**config.mk**
```make
export PLATFORM = ihp-sg13g2
export DESIGN_NAME = uio_bus_sched
export DESIGN_NICKNAME = d
export VERILOG_FILES = /design/src/rtl/uio_sched_pkg.sv /design/src/rtl/uio_bus_sched_rr_pick.sv /design/src/rtl/uio_bus_sched.sv
export SDC_FILE = /design/constraint.sdc
export NUM_CORES = 1
export LEC_CHECK = 0
export ABC_AREA = 0
export BUFFER_PORTS_ARGS = -buffer_cell sg13g2_buf_4
export CORE_UTILIZATION = 45
export CTS_CLUSTER_SIZE = 5
export DETAILED_ROUTE_END_ITERATION = 6
export GPL_ROUTABILITY_DRIVEN = 0
export PLACE_DENSITY_LB_ADDON = 0.3
export SLEW_MARGIN = 20
export SYNTH_ARGS = -nofsm -noshare
export SYNTH_HDL_FRONTEND = slang
export SYNTH_SLANG_ARGS = --single-unit
```
**constraint.sdc**
```tcl
create_clock -name clk -period 1.3 [get_ports clk]
set_input_delay 0.26 -clock clk [delete_from_list [all_inputs] [get_ports clk]]
set_output_delay 0.26 -clock clk [all_outputs]
set_load 0.01 [all_outputs]
```
**src/rtl/uio_sched_pkg.sv**
```systemverilog
// uio_sched_pkg
//   Shared types and constants for the uio pin-bank scheduler.
//   state_t : scheduler FSM states (IDLE, TURN, XFER)
//   BYTE_W  : width of one transfer on the uio bank
//   OE_OUT  : pad enable value when the tile drives the bank
//   OE_IN   : pad enable value when the bank is an input
package uio_sched_pkg;

    typedef enum logic [1:0] {
        IDLE = 2'd0,
        TURN = 2'd1,
        XFER = 2'd2
    } state_t;

    localparam int         BYTE_W = 8;
    localparam logic [7:0] OE_OUT = 8'hFF;
    localparam logic [7:0] OE_IN  = 8'h00;

endpackage

```
**src/rtl/uio_bus_sched_rr_pick.sv**
```systemverilog
// rr_pick
//   Combinational round-robin priority select. Searches elig_i upward
//   starting at ptr_i+1, wrapping modulo N, and returns the first set index.
//   Ports:
//     elig_i  [N-1:0]  eligible requesters
//     ptr_i   [PW-1:0] index of the most recent winner (must be < N)
//     found_o          at least one requester is eligible
//     idx_o   [PW-1:0] winning index (0 when found_o is low)
module rr_pick #(
    parameter int N  = 3,
    parameter int PW = 2
) (
    input  logic [N-1:0]  elig_i,
    input  logic [PW-1:0] ptr_i,
    output logic          found_o,
    output logic [PW-1:0] idx_o
);

    logic [2*N-1:0] dbl;
    logic [N-1:0]   rot;
    int             off;
    int             sum;

    always_comb begin
        // Rotate so that bit j of rot corresponds to index (ptr+1+j) mod N;
        // the lowest set bit of rot is then the round-robin winner.
        dbl = {elig_i, elig_i} >> (int'(ptr_i) + 1);
        rot = dbl[N-1:0];
        off = 0;
        for (int j = N - 1; j >= 0; j--) begin
            if (rot[j]) begin
                off = j;
            end
        end
        sum = int'(ptr_i) + 1 + off;
        if (sum >= N) begin
            sum = sum - N;
        end
        found_o = |elig_i;
        idx_o   = found_o ? PW'(sum) : '0;
    end

endmodule

```
**src/rtl/uio_bus_sched.sv**
```systemverilog
// uio_bus_sched
//   Round-robin scheduler sharing the 8-bit bidirectional uio pin bank
//   between NREQ requesters. Each grant is a single-byte write (drive the
//   pads) or read (sample the pads). Turnaround cycles with the pads
//   released are inserted whenever the bus direction changes.
//   Ports:
//     clk, rst_n            clock, asynchronous active-low reset
//     ena                   tile enable; low blocks new grants and parks
//                           the bus as input
//     req/req_wr/req_wdata  per-requester request, direction, write byte
//     done                  one-hot completion pulse, one cycle
//     rdata                 last read byte, valid while done pulses a read
//     uio_in/out/oe         pad input, pad output, pad enable
//   All outputs come straight from registers.
module uio_bus_sched
    import uio_sched_pkg::*;
#(
    parameter int NREQ        = 3,
    parameter int TURN_CYCLES = 1
) (
    input  logic                   clk,
    input  logic                   rst_n,
    input  logic                   ena,
    input  logic [NREQ-1:0]        req,
    input  logic [NREQ-1:0]        req_wr,
    input  logic [NREQ*BYTE_W-1:0] req_wdata,
    output logic [NREQ-1:0]        done,
    output logic [BYTE_W-1:0]      rdata,
    input  logic [BYTE_W-1:0]      uio_in,
    output logic [BYTE_W-1:0]      uio_out,
    output logic [BYTE_W-1:0]      uio_oe
);

    localparam int            PW        = (NREQ > 1) ? $clog2(NREQ) : 1;
    localparam logic [PW-1:0] PTR_RST   = PW'(NREQ - 1);
    localparam logic [3:0]    TURN_LOAD = 4'((TURN_CYCLES > 0) ? TURN_CYCLES - 1 : 0);

    state_t              state_q, state_d;
    logic                dir_q, dir_d;
    logic [PW-1:0]       ptr_q, ptr_d;
    logic [3:0]          cnt_q, cnt_d;
    logic [PW-1:0]       idx_q, idx_d;
    logic                wr_q, wr_d;
    logic [BYTE_W-1:0]   wdata_q, wdata_d;
    logic [NREQ-1:0]     done_q, done_d;
    logic [BYTE_W-1:0]   rdata_q, rdata_d;
    logic [BYTE_W-1:0]   out_q, out_d;
    logic [BYTE_W-1:0]   oe_q, oe_d;

    logic [NREQ-1:0]     elig;
    logic                found;
    logic [PW-1:0]       pick_idx;
    logic                win_wr;
    logic [BYTE_W-1:0]   win_data;

    // A requester whose done is pulsing this cycle usually still has req
    // high; masking it keeps it from being re-granted for the same request.
    assign elig = req & ~done_q;

    rr_pick #(
        .N  (NREQ),
        .PW (PW)
    ) u_pick (
        .elig_i  (elig),
        .ptr_i   (ptr_q),
        .found_o (found),
        .idx_o   (pick_idx)
    );

    always_comb begin
        win_wr   = 1'b0;
        win_data = '0;
        for (int i = 0; i < NREQ; i++) begin
            if (pick_idx == PW'(i)) begin
                win_wr   = req_wr[i];
                win_data = req_wdata[i*BYTE_W +: BYTE_W];
            end
        end
    end

    always_comb begin
        state_d = state_q;
        dir_d   = dir_q;
        ptr_d   = ptr_q;
        cnt_d   = cnt_q;
        idx_d   = idx_q;
        wr_d    = wr_q;
        wdata_d = wdata_q;
        done_d  = '0;
        rdata_d = rdata_q;
        out_d   = out_q;
        oe_d    = oe_q;

        case (state_q)
            IDLE: begin
                if (!ena) begin
                    dir_d = 1'b0;
                end else if (found) begin
                    idx_d   = pick_idx;
                    wr_d    = win_wr;
                    wdata_d = win_data;
                    ptr_d   = pick_idx;
                    if ((win_wr == dir_q) || (TURN_CYCLES == 0)) begin
                        state_d = XFER;
                    end else begin
                        state_d = TURN;
                        cnt_d   = TURN_LOAD;
                    end
                end
            end
            TURN: begin
                if (cnt_q == 4'd0) begin
                    state_d = XFER;
                end else begin
                    cnt_d = cnt_q - 4'd1;
                end
            end
            XFER: begin
                state_d = IDLE;
                for (int i = 0; i < NREQ; i++) begin
                    done_d[i] = (idx_q == PW'(i));
                end
                if (!wr_q) begin
                    rdata_d = uio_in;
                end
            end
            default: begin
                state_d = IDLE;
            end
        endcase

        // Pad registers are loaded from the state being entered so that
        // the pads already show the right value in that state's cycle.
        case (state_d)
            TURN: begin
                oe_d = OE_IN;
            end
            XFER: begin
                dir_d = wr_d;
                oe_d  = wr_d ? OE_OUT : OE_IN;
                if (wr_d) begin
                    out_d = wdata_d;
                end
            end
            default: begin
                oe_d = dir_d ? OE_OUT : OE_IN;
            end
        endcase
    end

    always_ff @(posedge clk or negedge rst_n) begin
        if (!rst_n) begin
            state_q <= IDLE;
            dir_q   <= 1'b0;
            ptr_q   <= PTR_RST;
            cnt_q   <= 4'd0;
            idx_q   <= '0;
            wr_q    <= 1'b0;
            wdata_q <= '0;
            done_q  <= '0;
            rdata_q <= '0;
            out_q   <= '0;
            oe_q    <= OE_IN;
        end else begin
            state_q <= state_d;
            dir_q   <= dir_d;
            ptr_q   <= ptr_d;
            cnt_q   <= cnt_d;
            idx_q   <= idx_d;
            wr_q    <= wr_d;
            wdata_q <= wdata_d;
            done_q  <= done_d;
            rdata_q <= rdata_d;
            out_q   <= out_d;
            oe_q    <= oe_d;
        end
    end

    assign done    = done_q;
    assign rdata   = rdata_q;
    assign uio_out = out_q;
    assign uio_oe  = oe_q;

endmodule

```
**ihp-sg13g2_excerpts/config.mk**
```make
# Some lines of ihp-sg13g2/config.mk
# The design's config.mk overrides what is set with ?=.
export DONT_USE_CELLS += \
sg13g2_lgcp_1 \
sg13g2_sighold \
sg13g2_slgcp_1 \
sg13g2_dfrbp_2
export MIN_ROUTING_LAYER    ?= Metal2
export MAX_ROUTING_LAYER    ?= Metal5
```
**ihp-sg13g2_excerpts/tech.lef**
```lef
# Some lines of ihp-sg13g2/lef/sg13g2_tech.lef
LAYER Metal1
  TYPE ROUTING ;
  DIRECTION HORIZONTAL ;
  PITCH 0.42 ;
  WIDTH 0.16 ;
END Metal1
LAYER Metal2
  TYPE ROUTING ;
  DIRECTION VERTICAL ;
  PITCH 0.48 ;
  WIDTH 0.20 ;
END Metal2
LAYER Metal3
  TYPE ROUTING ;
  DIRECTION HORIZONTAL ;
  PITCH 0.42 ;
  WIDTH 0.20 ;
END Metal3
LAYER Metal4
  TYPE ROUTING ;
  DIRECTION VERTICAL ;
  PITCH 0.48 ;
  WIDTH 0.20 ;
END Metal4
LAYER Metal5
  TYPE ROUTING ;
  DIRECTION HORIZONTAL ;
  PITCH 0.42 ;
  WIDTH 0.20 ;
END Metal5
# Some lines of ihp-sg13g2/lef/sg13g2_stdcell.lef
SITE CoreSite
  CLASS CORE ;
  SIZE 0.48 BY 3.78 ;
END CoreSite
```
**ihp-sg13g2_excerpts/setRC.tcl**
```tcl
# Some lines of ihp-sg13g2/setRC.tcl
# kohm/um and pF/um, for estimates until the routed wires are extracted.
set_layer_rc -layer Metal2 -resistance 2.53519E-03 -capacitance 1.69121E-04
set_layer_rc -layer Metal3 -resistance 1.54329E-03 -capacitance 1.82832E-04
set_layer_rc -layer Metal4 -resistance 6.31424E-04 -capacitance 1.66454E-04
set_layer_rc -layer Metal5 -resistance 6.84051E-04 -capacitance 8.57431E-05
set_wire_rc -signal -resistance 2.07259E-03 -capacitance 1.73072E-04
set_wire_rc -clock -resistance 2.48603E-03 -capacitance 1.44812E-04
```
**ihp-sg13g2_excerpts/cells.lib**
```liberty
/* Excerpt of the cell library that the flow read, with its values unchanged. Cells: for some kinds
   of gate, the type with the most total area after synthesis of run 1. Some cells of the worst
   setup path after layout of run 1 are included. Some of that path's arcs have their delay table,
   with only the index points near the path's slews and loads. The other tables are samples, cut to
   their first index points. Other cells, attributes and tables are omitted. */
/* ihp-sg13g2/lib/sg13g2_stdcell_typ_1p20V_25C.lib */
library (sg13g2_stdcell_typ_1p20V_25C) {
  delay_model : table_lookup;
  capacitive_load_unit (1,pf);
  leakage_power_unit : "1pW";
  time_unit : "1ns";
  voltage_unit : "1V";
  nom_temperature : 25;
  nom_voltage : 1.2;
  operating_conditions (sg13g2_stdcell_typ_1p20V_25C) {
    process : 1;
    temperature : 25;
    voltage : 1.2;
  }
  power_lut_template (POWER_7x7ds1) {
    variable_1 : input_transition_time;
    variable_2 : total_output_net_capacitance;
  }
  lu_table_template (TIMING_DELAY_7x7ds1) {
    variable_1 : input_net_transition;
    variable_2 : total_output_net_capacitance;
  }
  power_lut_template (passive_POWER_7x1ds1) {
    variable_1 : input_transition_time;
  }
  cell (sg13g2_a221oi_1) {
    area : 14.5152;
    cell_leakage_power : 157.856;
    pin (Y) {
      direction : "output";
      function : "!((A1*A2)+(B1*B2)+C1)";
    }
    pin (A1) {
      direction : "input";
      capacitance : 0.00296655;
    }
    pin (A2) {
      direction : "input";
      capacitance : 0.00300247;
    }
    pin (B1) {
      direction : "input";
      capacitance : 0.00292453;
    }
    pin (B2) {
      direction : "input";
      capacitance : 0.00302059;
    }
    pin (C1) {
      direction : "input";
      capacitance : 0.0028559;
    }
  }
  cell (sg13g2_and4_2) {
    area : 16.3296;
    pin (X) {
      direction : "output";
      function : "(A*B*C*D)";
      timing () {
        related_pin : "B";
        timing_sense : positive_unate;
        timing_type : combinational;
        cell_fall (TIMING_DELAY_7x7ds1) {
          index_1 ("0.0186, 0.0966");
          index_2 ("0.001, 0.0468, 0.078");
          values ( \
            "0.081198, 0.147573, 0.183177", \
            "0.121714, 0.188887, 0.224604" \
          );
        }
      }
    }
    pin (A) {
      direction : "input";
      capacitance : 0.00237367;
    }
    pin (B) {
      direction : "input";
      capacitance : 0.00249258;
    }
    pin (C) {
      direction : "input";
      capacitance : 0.00249039;
    }
    pin (D) {
      direction : "input";
      capacitance : 0.0024971;
    }
  }
  cell (sg13g2_buf_1) {
    area : 7.2576;
    cell_leakage_power : 110.317;
    pin (X) {
      direction : "output";
      function : "A";
    }
    pin (A) {
      direction : "input";
      capacitance : 0.00226339;
    }
  }
  cell (sg13g2_buf_2) {
    area : 9.072;
    pin (X) {
      direction : "output";
      function : "A";
      timing () {
        related_pin : "A";
        timing_sense : positive_unate;
        timing_type : combinational;
        cell_rise (TIMING_DELAY_7x7ds1) {
          index_1 ("0.174, 0.3294");
          index_2 ("0.001, 0.0468");
          values ( \
            "0.117733, 0.190429", \
            "0.152792, 0.229717" \
          );
        }
      }
    }
    pin (A) {
      direction : "input";
      capacitance : 0.00261926;
    }
  }
  cell (sg13g2_dfrbpq_1) {
    area : 48.9888;
    cell_leakage_power : 510.516;
    pin (Q) {
      direction : "output";
      function : "IQ";
    }
    pin (CLK) {
      direction : "input";
      capacitance : 0.00276968;
      internal_power () {
        rise_power (passive_POWER_7x1ds1) {
          index_1 ("0.0186, 0.0966");
          values ( \
            "0.0110468, 0.0106605" \
          );
        }
      }
    }
    pin (D) {
      direction : "input";
      capacitance : 0.00141962;
    }
    pin (RESET_B) {
      direction : "input";
      capacitance : 0.00508666;
    }
    ff (IQ,IQN) {
      clear : "RESET_B'";
      clocked_on : "CLK";
      next_state : "D";
    }
  }
  cell (sg13g2_mux2_1) {
    area : 18.144;
    cell_leakage_power : 246.339;
    pin (X) {
      direction : "output";
      function : "(!S*A0)+(S*A1)";
      internal_power () {
        related_pin : "S";
        rise_power (POWER_7x7ds1) {
          index_1 ("0.0186, 0.0966");
          index_2 ("0.001, 0.0234");
          values ( \
            "0.00907677, 0.00945737", \
            "0.00898543, 0.00934673" \
          );
        }
      }
    }
    pin (A0) {
      direction : "input";
      capacitance : 0.00278055;
    }
    pin (A1) {
      direction : "input";
      capacitance : 0.00288461;
    }
    pin (S) {
      direction : "input";
      capacitance : 0.00505031;
    }
  }
  cell (sg13g2_nand2_1) {
    area : 7.2576;
    pin (Y) {
      direction : "output";
      function : "!(A*B)";
      timing () {
        related_pin : "B";
        timing_sense : negative_unate;
        timing_type : combinational;
        cell_fall (TIMING_DELAY_7x7ds1) {
          index_1 ("0.0186, 0.0966");
          index_2 ("0.001, 0.0234");
          values ( \
            "0.0350609, 0.128175", \
            "0.0596944, 0.16506" \
          );
        }
      }
    }
    pin (A) {
      direction : "input";
      capacitance : 0.00288593;
    }
    pin (B) {
      direction : "input";
      capacitance : 0.00297812;
    }
  }
  cell (sg13g2_nor2_1) {
    area : 7.2576;
    cell_leakage_power : 82.9235;
    pin (Y) {
      direction : "output";
      function : "!(A+B)";
    }
    pin (A) {
      direction : "input";
      capacitance : 0.00304068;
    }
    pin (B) {
      direction : "input";
      capacitance : 0.00291906;
    }
  }
  cell (sg13g2_nor2_2) {
    area : 10.8864;
    pin (Y) {
      direction : "output";
      function : "!(A+B)";
      timing () {
        related_pin : "A";
        timing_sense : negative_unate;
        timing_type : combinational;
        cell_rise (TIMING_DELAY_7x7ds1) {
          index_1 ("0.0186, 0.0966");
          index_2 ("0.001, 0.0234");
          values ( \
            "0.0393946, 0.106203", \
            "0.0627281, 0.136898" \
          );
        }
      }
    }
    pin (A) {
      direction : "input";
      capacitance : 0.00580332;
    }
    pin (B) {
      direction : "input";
      capacitance : 0.00560432;
    }
  }
  cell (sg13g2_xnor2_1) {
    area : 14.5152;
    pin (Y) {
      direction : "output";
      function : "!(A^B)";
      timing () {
        related_pin : "A";
        timing_sense : non_unate;
        timing_type : combinational;
        cell_fall (TIMING_DELAY_7x7ds1) {
          index_1 ("0.0186, 0.0966");
          index_2 ("0.001, 0.0234");
          values ( \
            "0.0484446, 0.143705", \
            "0.0771565, 0.180533" \
          );
        }
      }
    }
    pin (A) {
      direction : "input";
      capacitance : 0.00562179;
    }
    pin (B) {
      direction : "input";
      capacitance : 0.00508831;
    }
  }
}
```
# Yosys cells after proc, flatten, opt, wreduce, memory -nomap -nowiden
# Index checks and enable logic that the tools add are counted.
# totals
reg_bits	47
wordCells	77
in_bits	41
# op_classes
bitwise_logic	3
n_reduce_logical	10
n_shift	1
addsub	4
n_eq_ne	13
muxes	34
order_cmp	1
# ops
op	count
8-bit 2-to-1 mux	8
32-bit by 3-bit >= comparator with 1-bit output (second input constant)	1
2-bit 2-to-1 mux	9
4-bit 2-to-1 mux	4
8-bit case mux with 2 select lines	1
1-bit 2-to-1 mux	9
2-bit by 1-bit equality test with 1-bit output (second input constant)	4
2-bit equality test (second input constant)	4
2-bit != test (second input constant)	4
4-bit case mux with 2 select lines	1
2-bit logical NOT	3
6-bit by 3-bit right shift with 3-bit output	1
5-bit AND reduction	1
3-bit by 2-bit adder with 4-bit output	1
4-bit logical NOT	1
2-bit case mux with 2 select lines	1
2-bit AND reduction	2
4-bit by 1-bit subtractor with 4-bit output (second input constant)	1
2-bit by 1-bit adder with 3-bit output (second input constant)	1
3-bit AND	1
3-bit 2-to-1 mux	1
3-bit NOT	1
3-bit AND reduction	1
3-bit OR reduction	1
4 further kinds	4

# Depth between registers and ports, before layout
# Gate-level depths: netlist of run 1.
# depth
depth_word	21
ltp_mapped	8

# By module
# From an unflattened synthesis of run 1, not the netlist that was laid out.
# hier_totals
hier_cells	175
area_unflattened_um2	3623.3
# modules_own_cells
mod	n_inst	area_each_um2	cells_each
uio_bus_sched	1	3525.3	165
rr_pick	1	98.0	10

# Worst setup path before layout of run 1
# OpenSTA, ideal clock, no wires.
# synth_path
path_type	input to register
startpoint	input port req[0]
endpoint	register out_q[1] (netlist: uio_out[1])
setup_ns	0.122
t_arrival_ns	1.287
path_stages	8
required_time_ns	1.178
setup_slack_ns	-0.109
cell_sequence	nor2b_2 -> a21o_1 -> and4_2 -> buf_8 -> a221oi_1 -> o21ai_1 -> buf_4 -> mux2_1
# synth_between
elab_chain_cells	20
word_cells_on_any_way	33
cone_classes	2 x add/sub; 1 x order compare; 4 x eq/ne; 1 x shift; 21 x mux; 1 x bitwise; 3 x reduce/logical
# synth_rtl
item	line_no	text
from (decl)	uio_bus_sched.sv:24	input logic [NREQ-1:0] req,
3-bit AND *	uio_bus_sched.sv:58	assign elig = req & ~done_q;
6-bit by 3-bit right shift with 3-bit output	uio_bus_sched_rr_pick.sv:27	dbl = {elig_i, elig_i} >> (int'(ptr_i) + 1);
2-bit 2-to-1 mux (3 in series)	uio_bus_sched_rr_pick.sv:31	if (rot[j]) begin
3-bit by 2-bit adder with 4-bit output	uio_bus_sched_rr_pick.sv:35	sum = int'(ptr_i) + 1 + off;
32-bit by 3-bit >= comparator with 1-bit output or 2-bit by 1-bit subtractor with 2-bit output (tied branches)	uio_bus_sched_rr_pick.sv:36, uio_bus_sched_rr_pick.sv:37	
2-bit 2-to-1 mux	uio_bus_sched_rr_pick.sv:36	if (sum >= N) begin
2-bit 2-to-1 mux	uio_bus_sched_rr_pick.sv:40	idx_o = found_o ? PW'(sum) : '0;
2-bit logical NOT	uio_bus_sched.sv:74	if (pick_idx == PW'(i)) begin
1-bit 2-to-1 mux (3 in series)	uio_bus_sched.sv:74	
1-bit equality test	uio_bus_sched.sv:103	if ((win_wr == dir_q) || (TURN_CYCLES == 0)) begin
2-bit 2-to-1 mux	uio_bus_sched.sv:103	
2-bit 2-to-1 mux	uio_bus_sched.sv:98	end else if (found) begin
2-bit 2-to-1 mux	uio_bus_sched.sv:96	if (!ena) begin
2-bit case mux with 2 select lines	uio_bus_sched.sv:94	case (state_q)
2-bit equality test	uio_bus_sched.sv:134	case (state_d)
2-bit AND reduction (no source line)	-	
to (signal assigned)	uio_bus_sched.sv:174	out_q <= out_d;
to (decl)	uio_bus_sched.sv:47	logic [BYTE_W-1:0] out_q, out_d;
# Every way passes the cells marked *; elsewhere a longest branch is shown, timed or not.
# A chain may end at the register's enable or synchronous reset.

# Final worst setup path of run 1
# layout_path
startpoint	register ptr_q[1]
endpoint	register cnt_q[2]
# layout_between
elab_chain_cells	16
word_cells_on_any_way	19
cone_classes	3 x add/sub; 1 x order compare; 4 x eq/ne; 1 x shift; 8 x mux; 2 x reduce/logical
# layout_rtl
item	line_no	text
from (decl)	uio_bus_sched.sv:40	logic [PW-1:0] ptr_q, ptr_d;
from (signal assigned)	uio_bus_sched.sv:167	ptr_q <= ptr_d;
2-bit by 1-bit adder with 3-bit output *	uio_bus_sched_rr_pick.sv:27, uio_bus_sched_rr_pick.sv:35	
6-bit by 3-bit right shift with 3-bit output	uio_bus_sched_rr_pick.sv:27	
2-bit 2-to-1 mux (3 in series)	uio_bus_sched_rr_pick.sv:31	
3-bit by 2-bit adder with 4-bit output *	uio_bus_sched_rr_pick.sv:35	
32-bit by 3-bit >= comparator with 1-bit output or 2-bit by 1-bit subtractor with 2-bit output (tied branches)	uio_bus_sched_rr_pick.sv:36, uio_bus_sched_rr_pick.sv:37	
2-bit 2-to-1 mux *	uio_bus_sched_rr_pick.sv:36	
2-bit 2-to-1 mux *	uio_bus_sched_rr_pick.sv:40	
2-bit logical NOT	uio_bus_sched.sv:74	
1-bit 2-to-1 mux (2 in series)	uio_bus_sched.sv:74	
1-bit 2-to-1 mux *	uio_bus_sched.sv:74	
1-bit equality test *	uio_bus_sched.sv:103	
2-bit != test (no source line) *	-	
5-bit AND reduction (no source line) *	-	
to (signal assigned)	uio_bus_sched.sv:168	cnt_q <= cnt_d;
to (decl)	uio_bus_sched.sv:41	logic [3:0] cnt_q, cnt_d;
# Marks and branches as above.

# The excerpt's cells in the synthesized netlist of run 1
# synth_cell_usage
cell_type	count	area_um2
dfrbpq_1	39	1910.6
mux2_1	16	290.3
a221oi_1	12	174.2
nor2_1	18	130.6
buf_1	13	94.3
nand2_1	9	65.3
and4_2	1	16.3
xnor2_1	1	14.5
types not in the excerpt (16)	71	669.5
total	180	3365.7

# Cell delays on the worst setup path of the routed design of run 1
# Extracted parasitics: loads include the wires, and delays are computed at the effective capacitance, not at the whole load.
# layout_path_start
path_type	register to register
launch_clk_at_ns	0.2208
# layout_path_arcs
cell_type	arc	edges	wire_delay_in_ns	in_slew_ns	output_load_pF	arc_delay_ns
dfrbpq_2	CLK->Q	rise->fall	0.0000	0.0422	0.0262	0.2124
nor2_2	A->Y	fall->rise	0.0002	0.0526	0.0158	0.0959
nand2_1	B->Y	rise->fall	0.0001	0.0849	0.0092	0.0941
and4_2	B->X	fall->fall	0.0001	0.0772	0.0070	0.1205
a221oi_1	B1->Y	fall->rise	0.0000	0.0294	0.0113	0.1913
buf_2	A->X	rise->rise	0.0001	0.2007	0.0100	0.1382
xnor2_1	A->Y	rise->fall	0.0001	0.0390	0.0037	0.0678
buf_2	A->X	fall->fall	0.0000	0.0434	0.0285	0.1094
a221oi_1	B2->Y	fall->rise	0.0007	0.0560	0.0052	0.1587
# layout_path_end
t_arrival_ns	1.4106
required_time_ns	1.3712
setup_slack_ns	-0.0394

==> results.py, run 1 <==
metrics = {
    "run_status": {
        "outcome": "complete, but fails checks",
        "failed_checks": "setup timing",
    },
    "timing": {
        "finalSetupViolCount": 4,
        "maxSlewViolCount": 0,
        "fmax_mhz": 747,
        "hold_viol_final": 0,
        "rsz0062_at_grt": "true",
        "setup_ws_ns": -0.0393,
        "skew_ns": 0.00526,
        "worstMarginPinSlew_ns": 0.234,
        "fin_crit_ns": 1.34,
        "maxSlewHeadroom_pct": 90.7,
        "finalCritPeriodShare_pct": 103,
        "setup_tns_ns": -0.127,
        "drv_fanout": 0,
    },
    "clocking": {
        "clock_sinks": 39,
        "clk_latency_ns": 0.22,
        "clk_pin_slew_ns": 0.04,
        "cts_buffers": 9,
        "clock_path_buffers": 2,
        "ctsHtreeMaxLevel": 3,
        "root_buffer": "buf_4",
        "cts_tree": "built",
    },
    "setup_path": {
        "critPathMaxStageDelay_ns": 0.21,
        "critical_path_required_ns": 1.37,
        "cp_top_family": "compound AO/OA/AOI/OAI gates",
        "startpoint_type": "flop",
        "path_cells": "nor2_2 -> nand2_1 -> and4_2 -> a221oi_1 -> buf_2 -> xnor2_1 -> buf_2 -> a221oi_1",
        "path_class": "reg2reg",
        "critPathSlowestCell": "dfrbpq_2",
        "critPathMaxFanout": 5,
        "arrival_ns": 1.41,
        "path_buf_inv": 2,
        "cp-end-kind": "flop",
    },
    "power_and_ir_drop": {
        "vdd_drop_max_mv": 9.47,
        "power_mw": 4.73,
        "power.density_mw_per_mm2": 989,
        "leakagePower_nw": 186,
    },
    "drt": {
        "routedWlPerCell_um": 24.0,
        "drt_first_iter_violations": 61,
        "wirelength_um": 6880,
        "wl_metal4_um": 127,
        "via_count": 1595,
        "routedLengthmetal2_um": 3510,
        "ant_nets": 0,
        "wl_metal3_um": 3230,
        "vias_per_cell": 5.56,
        "drc_errors": 0,
        "first_pass_iters": 4,
    },
    "global_routing": {
        "grt-ovfl-total": 0,
        "grt_use_total_pct": 6.87,
        "antenna_found_initial": 0,
        "grt_busiest_layer": "Metal2",
        "grt_pass1_vias": 1761,
        "grt_pass1_wl_um": 11000,
        "metal3_usage_pct": 11.5,
        "metal2_usage_pct": 16.6,
        "grtUsagemetal4_pct": 0,
        "grt_max_degree": 9,
    },
    "floorplan": {
        "io_pins": 68,
        "nWellTaps": 0,
        "die_width_um": 121,
        "start_util_pct": 47.1,
        "dieHeight_um": 121,
        "num_rows": 22,
        "fp.coreArea_mm2": 0.00715,
        "die-area_mm2": 0.0148,
    },
    "synth": {
        "avgSynthCellArea_um2": 18.7,
        "seq_area_frac_synth_pct": 56.8,
        "yosys_register_bits": 39,
        "postSynthCellCount": 180,
        "syn_nets": 221,
        "synth_warnings": 1,
        "synth_area_mm2": 0.00337,
        "synth_cell_types": 24,
    },
    "finish": {
        "area_growth_pct": 42.1,
        "fillers": 347,
        "utilization_pct": 66.9,
        "multi_input_area_mm2": 0.00130,
        "antenna_cells": 0,
        "seq_area_mm2": 0.00192,
        "nets": 329,
        "final_cell_area_mm2": 0.00478,
        "drive_gt1_share_pct": 34.8,
    },
    "placement": {
        "portBuffers": 67,
        "place_ws_ns": -0.292,
        "place_area_mm2": 0.00454,
        "hpwl_um": 5430,
    },
    "hold_path": {
        "min_path_type": "in2reg",
    },
    "flow_run": {
        "cap_violations": 0,
    },
}
-- path summary, 6_finish.rpt --
check	startpoint	end	slack, ns	cells past startpoint
setup / recovery	ptr_q[1]	cnt_q[2]	-0.04	8
hold / removal	uio_in[4]	rdata[4]	0.23	2
setup reg to reg	ptr_q[1]	cnt_q[2]	-0.04	8
hold reg to reg	idx_q[1]	done[1]	0.28	1
max in group asynchronous	rst_n	cnt_q[0]	0.69	3
min in group asynchronous	rst_n	uio_out[2]	0.25	1
-- state kept, by name, summed over array words and instances (netlist names) --
register	flops
dir_q	1
idx_q	1
state_q	2
cnt_q	4
rdata	8
uio_out	8
done	3
ptr_q	2
wdata_q	8
uio_oe	1
wr_q	1
-- placed cells by master (no fill, tap or decap), types with 2 or more instances in the layout --
| cell | count |
|---|---|
| buf_2 | 8 |
| nor2_1 | 17 |
| nand3_1 | 2 |
| mux2_1 | 16 |
| a221oi_1 | 12 |
| a21o_1 | 3 |
| nor2b_1 | 2 |
| o21ai_1 | 9 |
| nor3_1 | 4 |
| nand2b_1 | 9 |
| dfrbpq_2 | 3 |
| buf_4 | 78 |
| a21oi_1 | 18 |
| nand2_1 | 8 |
| buf_8 | 4 |
| and2_1 | 10 |
| dfrbpq_1 | 36 |
| nand2b_2 | 2 |
| inv_1 | 6 |
| buf_1 | 31 |
-- per-layer routing --
metal / share of wire [%] / up-vias
Metal1: - / 876
Metal2: 51 / 691
Metal3: 47 / 26
Metal4: 1.8 / 2
Metal5: 0.058 / -
-- synth_stat cells --
| library cell | n | area [µm²] |
|---|---|---|
| buf_4 | 1 | 14.5 |
| buf_1 | 13 | 94.3 |
| nor2b_2 | 1 | 12.7 |
| and4_2 | 1 | 16.3 |
| a22oi_1 | 1 | 10.8 |
| inv_1 | 6 | 32.7 |
| nand2b_1 | 10 | 90.7 |
| nor2b_1 | 2 | 18.1 |
| o21ai_1 | 9 | 81.6 |
| nor4_1 | 1 | 10.9 |
| a21o_1 | 3 | 38.1 |
| a221oi_1 | 12 | 174 |
| a21oi_1 | 18 | 163 |
| nor2_1 | 18 | 131 |
| nand2_1 | 9 | 65.3 |
| nor3_1 | 4 | 36.3 |
| nand2b_2 | 1 | 14.5 |
| and2_1 | 10 | 90.7 |
| mux2_1 | 16 | 290 |
| buf_8 | 1 | 23.6 |
| nand3_1 | 2 | 18.1 |
| and3_1 | 1 | 12.7 |
| xnor2_1 | 1 | 14.5 |
| dfrbpq_1 | 39 | 1910 |
-- cell families (layout without fill, tap and decap cells) --
logic type	Yosys count	in the layout	share of synthesized area, %
DFF	39	39	56.8
and+or+nand+nor	60	60	15.4
AOI/OAI and AO/OA	43	43	13.9
xor gates and xnor gates	1	1	0.431
buffers and inverters	21	128	4.91
muxes	16	16	8.63
-- cell type report --
| type | instances | area share, % |
|---|---|---|
| multi-input combinational | 120 | 27.2 |
| clock buffer | 9 | 2.73 |
| clock inverter | 1 | 0.114 |
| inverter | 6 | 0.721 |
| sequential | 39 | 40.1 |
| timing repair buffer | 112 | 29.1 |
-- where the power goes --
group	switching, mW	internal (mW)	total (mW)
Combinational	0.693	0.946	1.64
Clock	0.256	0.256	0.511
Sequential	0.214	2.37	2.58
Total	1.16	3.57	4.73
-- per-stage QoR --
step	hold slack, ns	instances
4_1_cts	0.216	285
5_1_grt	0.203	287
3_3_place_gp	0.259	269
2_1_floorplan	0.249	180
6_report	0.226	287
3_5_place_dp	0.263	269
-- repair_timing --
item / in CTS / in global routing
setup buffers: 6 / 2
gates resized for setup: 10 / 5
endpoints found under the setup margin: 14 / 23
pin swaps: 3 / 4
hold buffers: 0 / 0
No activity file was read; power rests on OpenSTA's default activity.
==> inputs of run 2 (changes only) <==
--- a/config.mk
+++ b/config.mk
@@ -6,10 +6,11 @@
 export NUM_CORES = 1
 export LEC_CHECK = 0
 export ABC_AREA = 0
-export BUFFER_PORTS_ARGS = -buffer_cell sg13g2_buf_4
 export CORE_UTILIZATION = 45
+export CTS_CLUSTER_DIAMETER = 80
 export CTS_CLUSTER_SIZE = 5
 export DETAILED_ROUTE_END_ITERATION = 6
+export DONT_BUFFER_PORTS = 1
 export GPL_ROUTABILITY_DRIVEN = 0
 export PLACE_DENSITY_LB_ADDON = 0.3
 export SLEW_MARGIN = 20
==> run 2 against run 1 <==
Compared with the run above: the run still ends with setup timing unresolved; critical path depth unchanged; die area unchanged; register-to-register slack worse by 0.04 ns; core utilization shrank 14 points; cell area down 21%; global-route usage down 0.58 points; clock skew shrank 0.0017 ns; highest routed layer is now Metal4.
==> results.py, run 2 (synthesized netlist as in run 1, its figures left out) <==
metrics = {
    "setup_path": {
        "startpoint": "done[0]",
        "startpoint_type": "flop",
        "cp-end-kind": "flop",
        "r2r_cells": 8,
        "arrival_ns": 1.49,
        "critical_path_required_ns": 1.41,
        "critPathMaxFanout": 8,
        "path_class": "reg2reg",
        "r2r-start": "done[0]",
    },
    "clocking": {
        "clock_sinks": 39,
        "clock_path_buffers": 2,
        "holdBufCountCts": 0,
        "clk_latency_ns": 0.22,
        "cts_buffers": 9,
        "ctsHtreeMaxLevel": 3,
        "cts_tree": "built",
        "clk_pin_slew_ns": 0.04,
        "root_buffer": "buf_4",
    },
    "timing": {
        "worstMarginPinSlew_ns": 0.345,
        "setup_tns_ns": -0.730,
        "rsz0062_at_grt": "true",
        "fmax_mhz": 723,
        "finalSetupViolCount": 12,
        "drv_fanout": 0,
        "maxSlewViolCount": 0,
        "fin_crit_ns": 1.38,
        "setup_ws_ns": -0.0829,
        "maxSlewHeadroom_pct": 86.2,
        "skew_ns": 0.00354,
        "hold_viol_final": 0,
        "finalCritPeriodShare_pct": 106,
    },
    "finish": {
        "drive_gt1_share_pct": 15.3,
        "final_cell_mix": "36 x dfrbpq_1, 28 x buf_1, 18 x a21oi_1",
        "layout_commonest_cell": "dfrbpq_1",
        "antenna_cells": 0,
        "area_growth_pct": 12.9,
        "final_cell_area_mm2": 0.00380,
        "nets": 258,
    },
    "power_and_ir_drop": {
        "power_mw": 4.33,
        "leakagePower_nw": 227,
        "vdd_drop_max_mv": 6.22,
        "power.density_mw_per_mm2": 1140,
    },
    "floorplan": {
        "dieHeight_um": 121,
        "die_width_um": 121,
        "io_pins": 68,
        "fp.coreArea_mm2": 0.00715,
        "start_util_pct": 47.1,
        "nWellTaps": 0,
        "num_rows": 22,
        "die-area_mm2": 0.0148,
    },
    "run_status": {
        "outcome": "complete, but fails checks",
        "failed_checks": "setup timing",
    },
    "drt": {
        "wl_metal4_um": 139,
        "wirelength_um": 6620,
        "routedWlPerCell_um": 30.6,
        "via_count": 1392,
        "vias_per_cell": 6.44,
        "drt_first_iter_violations": 66,
        "first_pass_iters": 4,
        "wl_metal3_um": 3010,
        "ant_nets": 0,
        "routedLengthmetal2_um": 3460,
        "drc_errors": 0,
    },
    "flow_run": {
        "cap_violations": 0,
    },
    "placement": {
        "place_ws_ns": -0.189,
        "hpwl_um": 4980,
        "portBuffers": 0,
        "place_area_mm2": 0.00349,
    },
    "global_routing": {
        "grt_pass1_wl_um": 9920,
        "antenna_found_initial": 0,
        "grt_use_total_pct": 6.29,
        "grt_pass1_vias": 1463,
        "grt-ovfl-total": 0,
        "grt_max_degree": 40,
    },
    "hold_path": {
        "min_path_type": "in2async",
    },
}
==> run 2: cell types whose count changed in the layout (fill, tap and decap cells not counted), sizes merged <==
cell  change
buf      -71
==> run 2: area by class of cell <==
type	count	area [µm²]
repair buffers	41	396
flip-flops and latches	39	1920
multi-input cells	120	1320
clock buffers	9	131
inverters	6	38.1
fillers	401	3340
clock inverters	1	5.44
==> run 2: worst paths after layout <==
path                               to  slack (ns)
max in group asynchronous    rdata[0]        1.14
min                        uio_out[6]        0.13
min reg2reg                   done[1]        0.28
max reg2reg                uio_out[2]       -0.08
max                        uio_out[2]       -0.08
min in group clk             rdata[7]        0.16
==> run 2: per-stage QoR <==
step,instances,hold WS [ns],util [%]
after floorplan,180,0.249,-
after global placement,193,0.263,48.9
after detailed placement,193,0.261,48.9
after CTS,209,0.140,51.9
after global routing,216,0.117,53.2
final,216,0.132,53.2
==> run 2: power by group <==
part	internal, mW	switching, mW	total, mW
clock network	0.256	0.260	0.516
logic	0.607	0.535	1.14
registers	2.37	0.306	2.68
total	3.23	1.10	4.33
==> run 2: timing repair <==
| action | 4_1_cts | 5_1_grt |
|---|---|---|
| pin swaps | 4 | 6 |
| gates resized for setup | 12 | 7 |
| endpoints found under the setup margin | 14 | 18 |
| setup buffers | 6 | 7 |
==> run 2: layer usage <==
metal   part of all wire (%)  global-route usage, %  vias to the layer above
Metal1                     -                      -                      729
Metal2                    52                   15.7                      635
Metal3                    46                   10.1                       28
Metal4                   2.1                 0.0323                        0
Metal5                     0                      0                        -
==> run 2: worst max-delay path, cell delays in order (launching register included) <==
cell and delay, ns:
dfrbpq_2 0.19, nor2b_2 0.12, a21o_1 0.14, and4_2 0.17, a221oi_1 0.10, buf_1 0.10
o21ai_1 0.15, buf_8 0.14, mux2_1 0.16
==> inputs of run 3 (changes only) <==
--- a/config.mk
+++ b/config.mk
@@ -6,6 +6,7 @@
 export NUM_CORES = 1
 export LEC_CHECK = 0
 export ABC_AREA = 0
+export CORE_MARGIN = 18
 export CORE_UTILIZATION = 45
 export CTS_CLUSTER_DIAMETER = 80
 export CTS_CLUSTER_SIZE = 5
==> run 3 against run 2 <==
Compared with the run above: the flow still finishes with violations (setup timing); fmax is 1.3% higher; largest power group unchanged; critical path type unchanged; critical endpoint is now cnt_q[3]; non-clock buffer count down 2; cell count shrank 0.93%; clock power about the same; combinational power is 4% higher; highest routed layer unchanged.
==> results.py, run 3 (synthesized netlist as in run 1, its figures left out) <==
metrics = {
    "run_status": {
        "outcome": "complete, but fails checks",
        "failed_checks": "setup timing",
    },
    "setup_path": {
        "cp-end-kind": "flop",
        "path_class": "reg2reg",
        "critPathMaxFanout": 5,
        "startpoint_type": "flop",
        "critical_path_required_ns": 1.40,
        "arrival_ns": 1.46,
    },
    "power_and_ir_drop": {
        "power.density_mw_per_mm2": 1150,
        "vdd_drop_max_mv": 8.18,
        "leakagePower_nw": 229,
    },
    "finish": {
        "final_cell_area_mm2": 0.00381,
        "layout_commonest_cell": "dfrbpq_1",
        "fillers": 398,
        "nets": 256,
        "drive_gt1_share_pct": 16.8,
        "area_growth_pct": 13.3,
        "final_cell_mix": "36 x dfrbpq_1, 26 x buf_1, 17 x nor2_1",
        "antenna_cells": 0,
    },
    "timing": {
        "finalCritPeriodShare_pct": 105,
        "setup_ws_ns": -0.0652,
        "maxSlewHeadroom_pct": 86.4,
        "hold_viol_final": 0,
        "fin_crit_ns": 1.37,
        "drv_fanout": 0,
        "finalSetupViolCount": 15,
        "maxSlewViolCount": 0,
        "whs_ns": 0.136,
        "skew_ns": 0.00621,
        "fmax_mhz": 732,
        "worstMarginPinSlew_ns": 0.340,
        "rsz0062_at_grt": "true",
    },
    "drt": {
        "ant_nets": 0,
        "drc_errors": 0,
        "first_pass_iters": 4,
        "wirelength_um": 6630,
        "via_count": 1440,
        "drt_first_iter_violations": 94,
        "vias_per_cell": 6.73,
        "routedWlPerCell_um": 31.0,
    },
    "floorplan": {
        "die-area_mm2": 0.0150,
        "io_pins": 68,
        "fp.coreArea_mm2": 0.00715,
        "num_rows": 22,
        "die_width_um": 122,
        "dieHeight_um": 122,
        "nWellTaps": 0,
        "start_util_pct": 47.1,
    },
    "hold_path": {
        "min_path_type": "in2async",
    },
    "placement": {
        "place_area_mm2": 0.00347,
        "portBuffers": 0,
        "hpwl_um": 4980,
        "place_ws_ns": -0.204,
    },
    "global_routing": {
        "grt_pass1_vias": 1502,
        "antenna_found_initial": 0,
        "metal2_usage_pct": 15.2,
        "grt_pass1_wl_um": 10300,
        "grt_max_degree": 40,
        "grt-ovfl-total": 0,
        "grtUsagemetal4_pct": 0.0309,
        "grt_use_total_pct": 6.10,
        "metal3_usage_pct": 9.85,
        "grt_busiest_layer": "Metal2",
    },
    "flow_run": {
        "cap_violations": 0,
    },
    "clocking": {
        "root_buffer": "buf_4",
        "cts_buffers": 9,
        "ctsHtreeMaxLevel": 3,
        "clk_pin_slew_ns": 0.04,
        "clock_path_buffers": 2,
        "holdBufCountCts": 0,
        "clk_latency_ns": 0.22,
        "clock_sinks": 39,
        "cts_tree": "built",
    },
}
==> run 3: cell count changes in the layout (fill, tap and decap cells not counted), sizes merged <==
cell	previous run	this run
buf	50	48
==> run 3: where the power goes <==
group          internal (mW)  switching [mW]
Sequential              2.37           0.305
Clock                  0.256           0.261
Combinational          0.624           0.563
Total                   3.25            1.13
==> run 3: worst max-delay path, cell delays in order (launching register included) <==
cell      delay, ns
dfrbpq_1       0.18
nand2b_2       0.12
a21o_1         0.11
and4_2         0.10
a221oi_1       0.23
buf_2          0.15
xnor2_1        0.10
buf_2          0.12
buf_1          0.08
a21oi_2        0.05
==> run 3: per-stage QoR <==
stage | std cells | TNS (ns) | power [mW] | utilization [%]
after floorplan | 180 | -1.04 | 3.36 | -
after global placement | 190 | -0.768 | 3.63 | 48.5
after detailed placement | 190 | -2.09 | 3.68 | 48.5
after CTS | 207 | -0.494 | 4.27 | 51.6
after global routing | 214 | -2.02 | 4.62 | 53.4
final | 214 | -0.592 | 4.38 | 53.4
==> run 3: per-layer routing <==
layer   routed length (µm)  up-vias  share of wire (%)
Metal3                3000       32                 45
Metal4                 103        0                1.6
Metal2                3530      682                 53
Metal1                   -      726                  -
Metal5                   0        -                  0
==> run 3: final cells by class <==
class | instances | area (µm²) | area share, %
clock buffer | 9 | 131 | 3.43
clock inverter | 1 | 5.44 | 0.143
inverter | 6 | 32.7 | 0.856
multi-input combinational | 120 | 1330 | 34.9
sequential | 39 | 1920 | 50.2
timing repair buffer | 39 | 399 | 10.5
==> run 3: worst paths after layout <==
kind | depth (start not counted) | to | startpoint | slack, ns
setup / recovery | 9 | cnt_q[3] | done[2] | -0.07
hold / removal | 0 | uio_out[2] | rst_n | 0.14
setup reg to reg | 9 | cnt_q[3] | done[2] | -0.07
hold reg to reg | 1 | done[1] | idx_q[1] | 0.29
max in group asynchronous | 0 | cnt_q[3] | rst_n | 1.13
min in group clk | 1 | rdata[4] | uio_in[4] | 0.17
==> run 3: what timing repair did <==
| action | in CTS | in global routing |
|---|---|---|
| pin swaps | 6 | 9 |
| hold endpoints to repair | 0 | 0 |
| resized for setup | 7 | 15 |
| endpoints found under the setup margin | 14 | 22 |
| setup buffers | 7 | 7 |
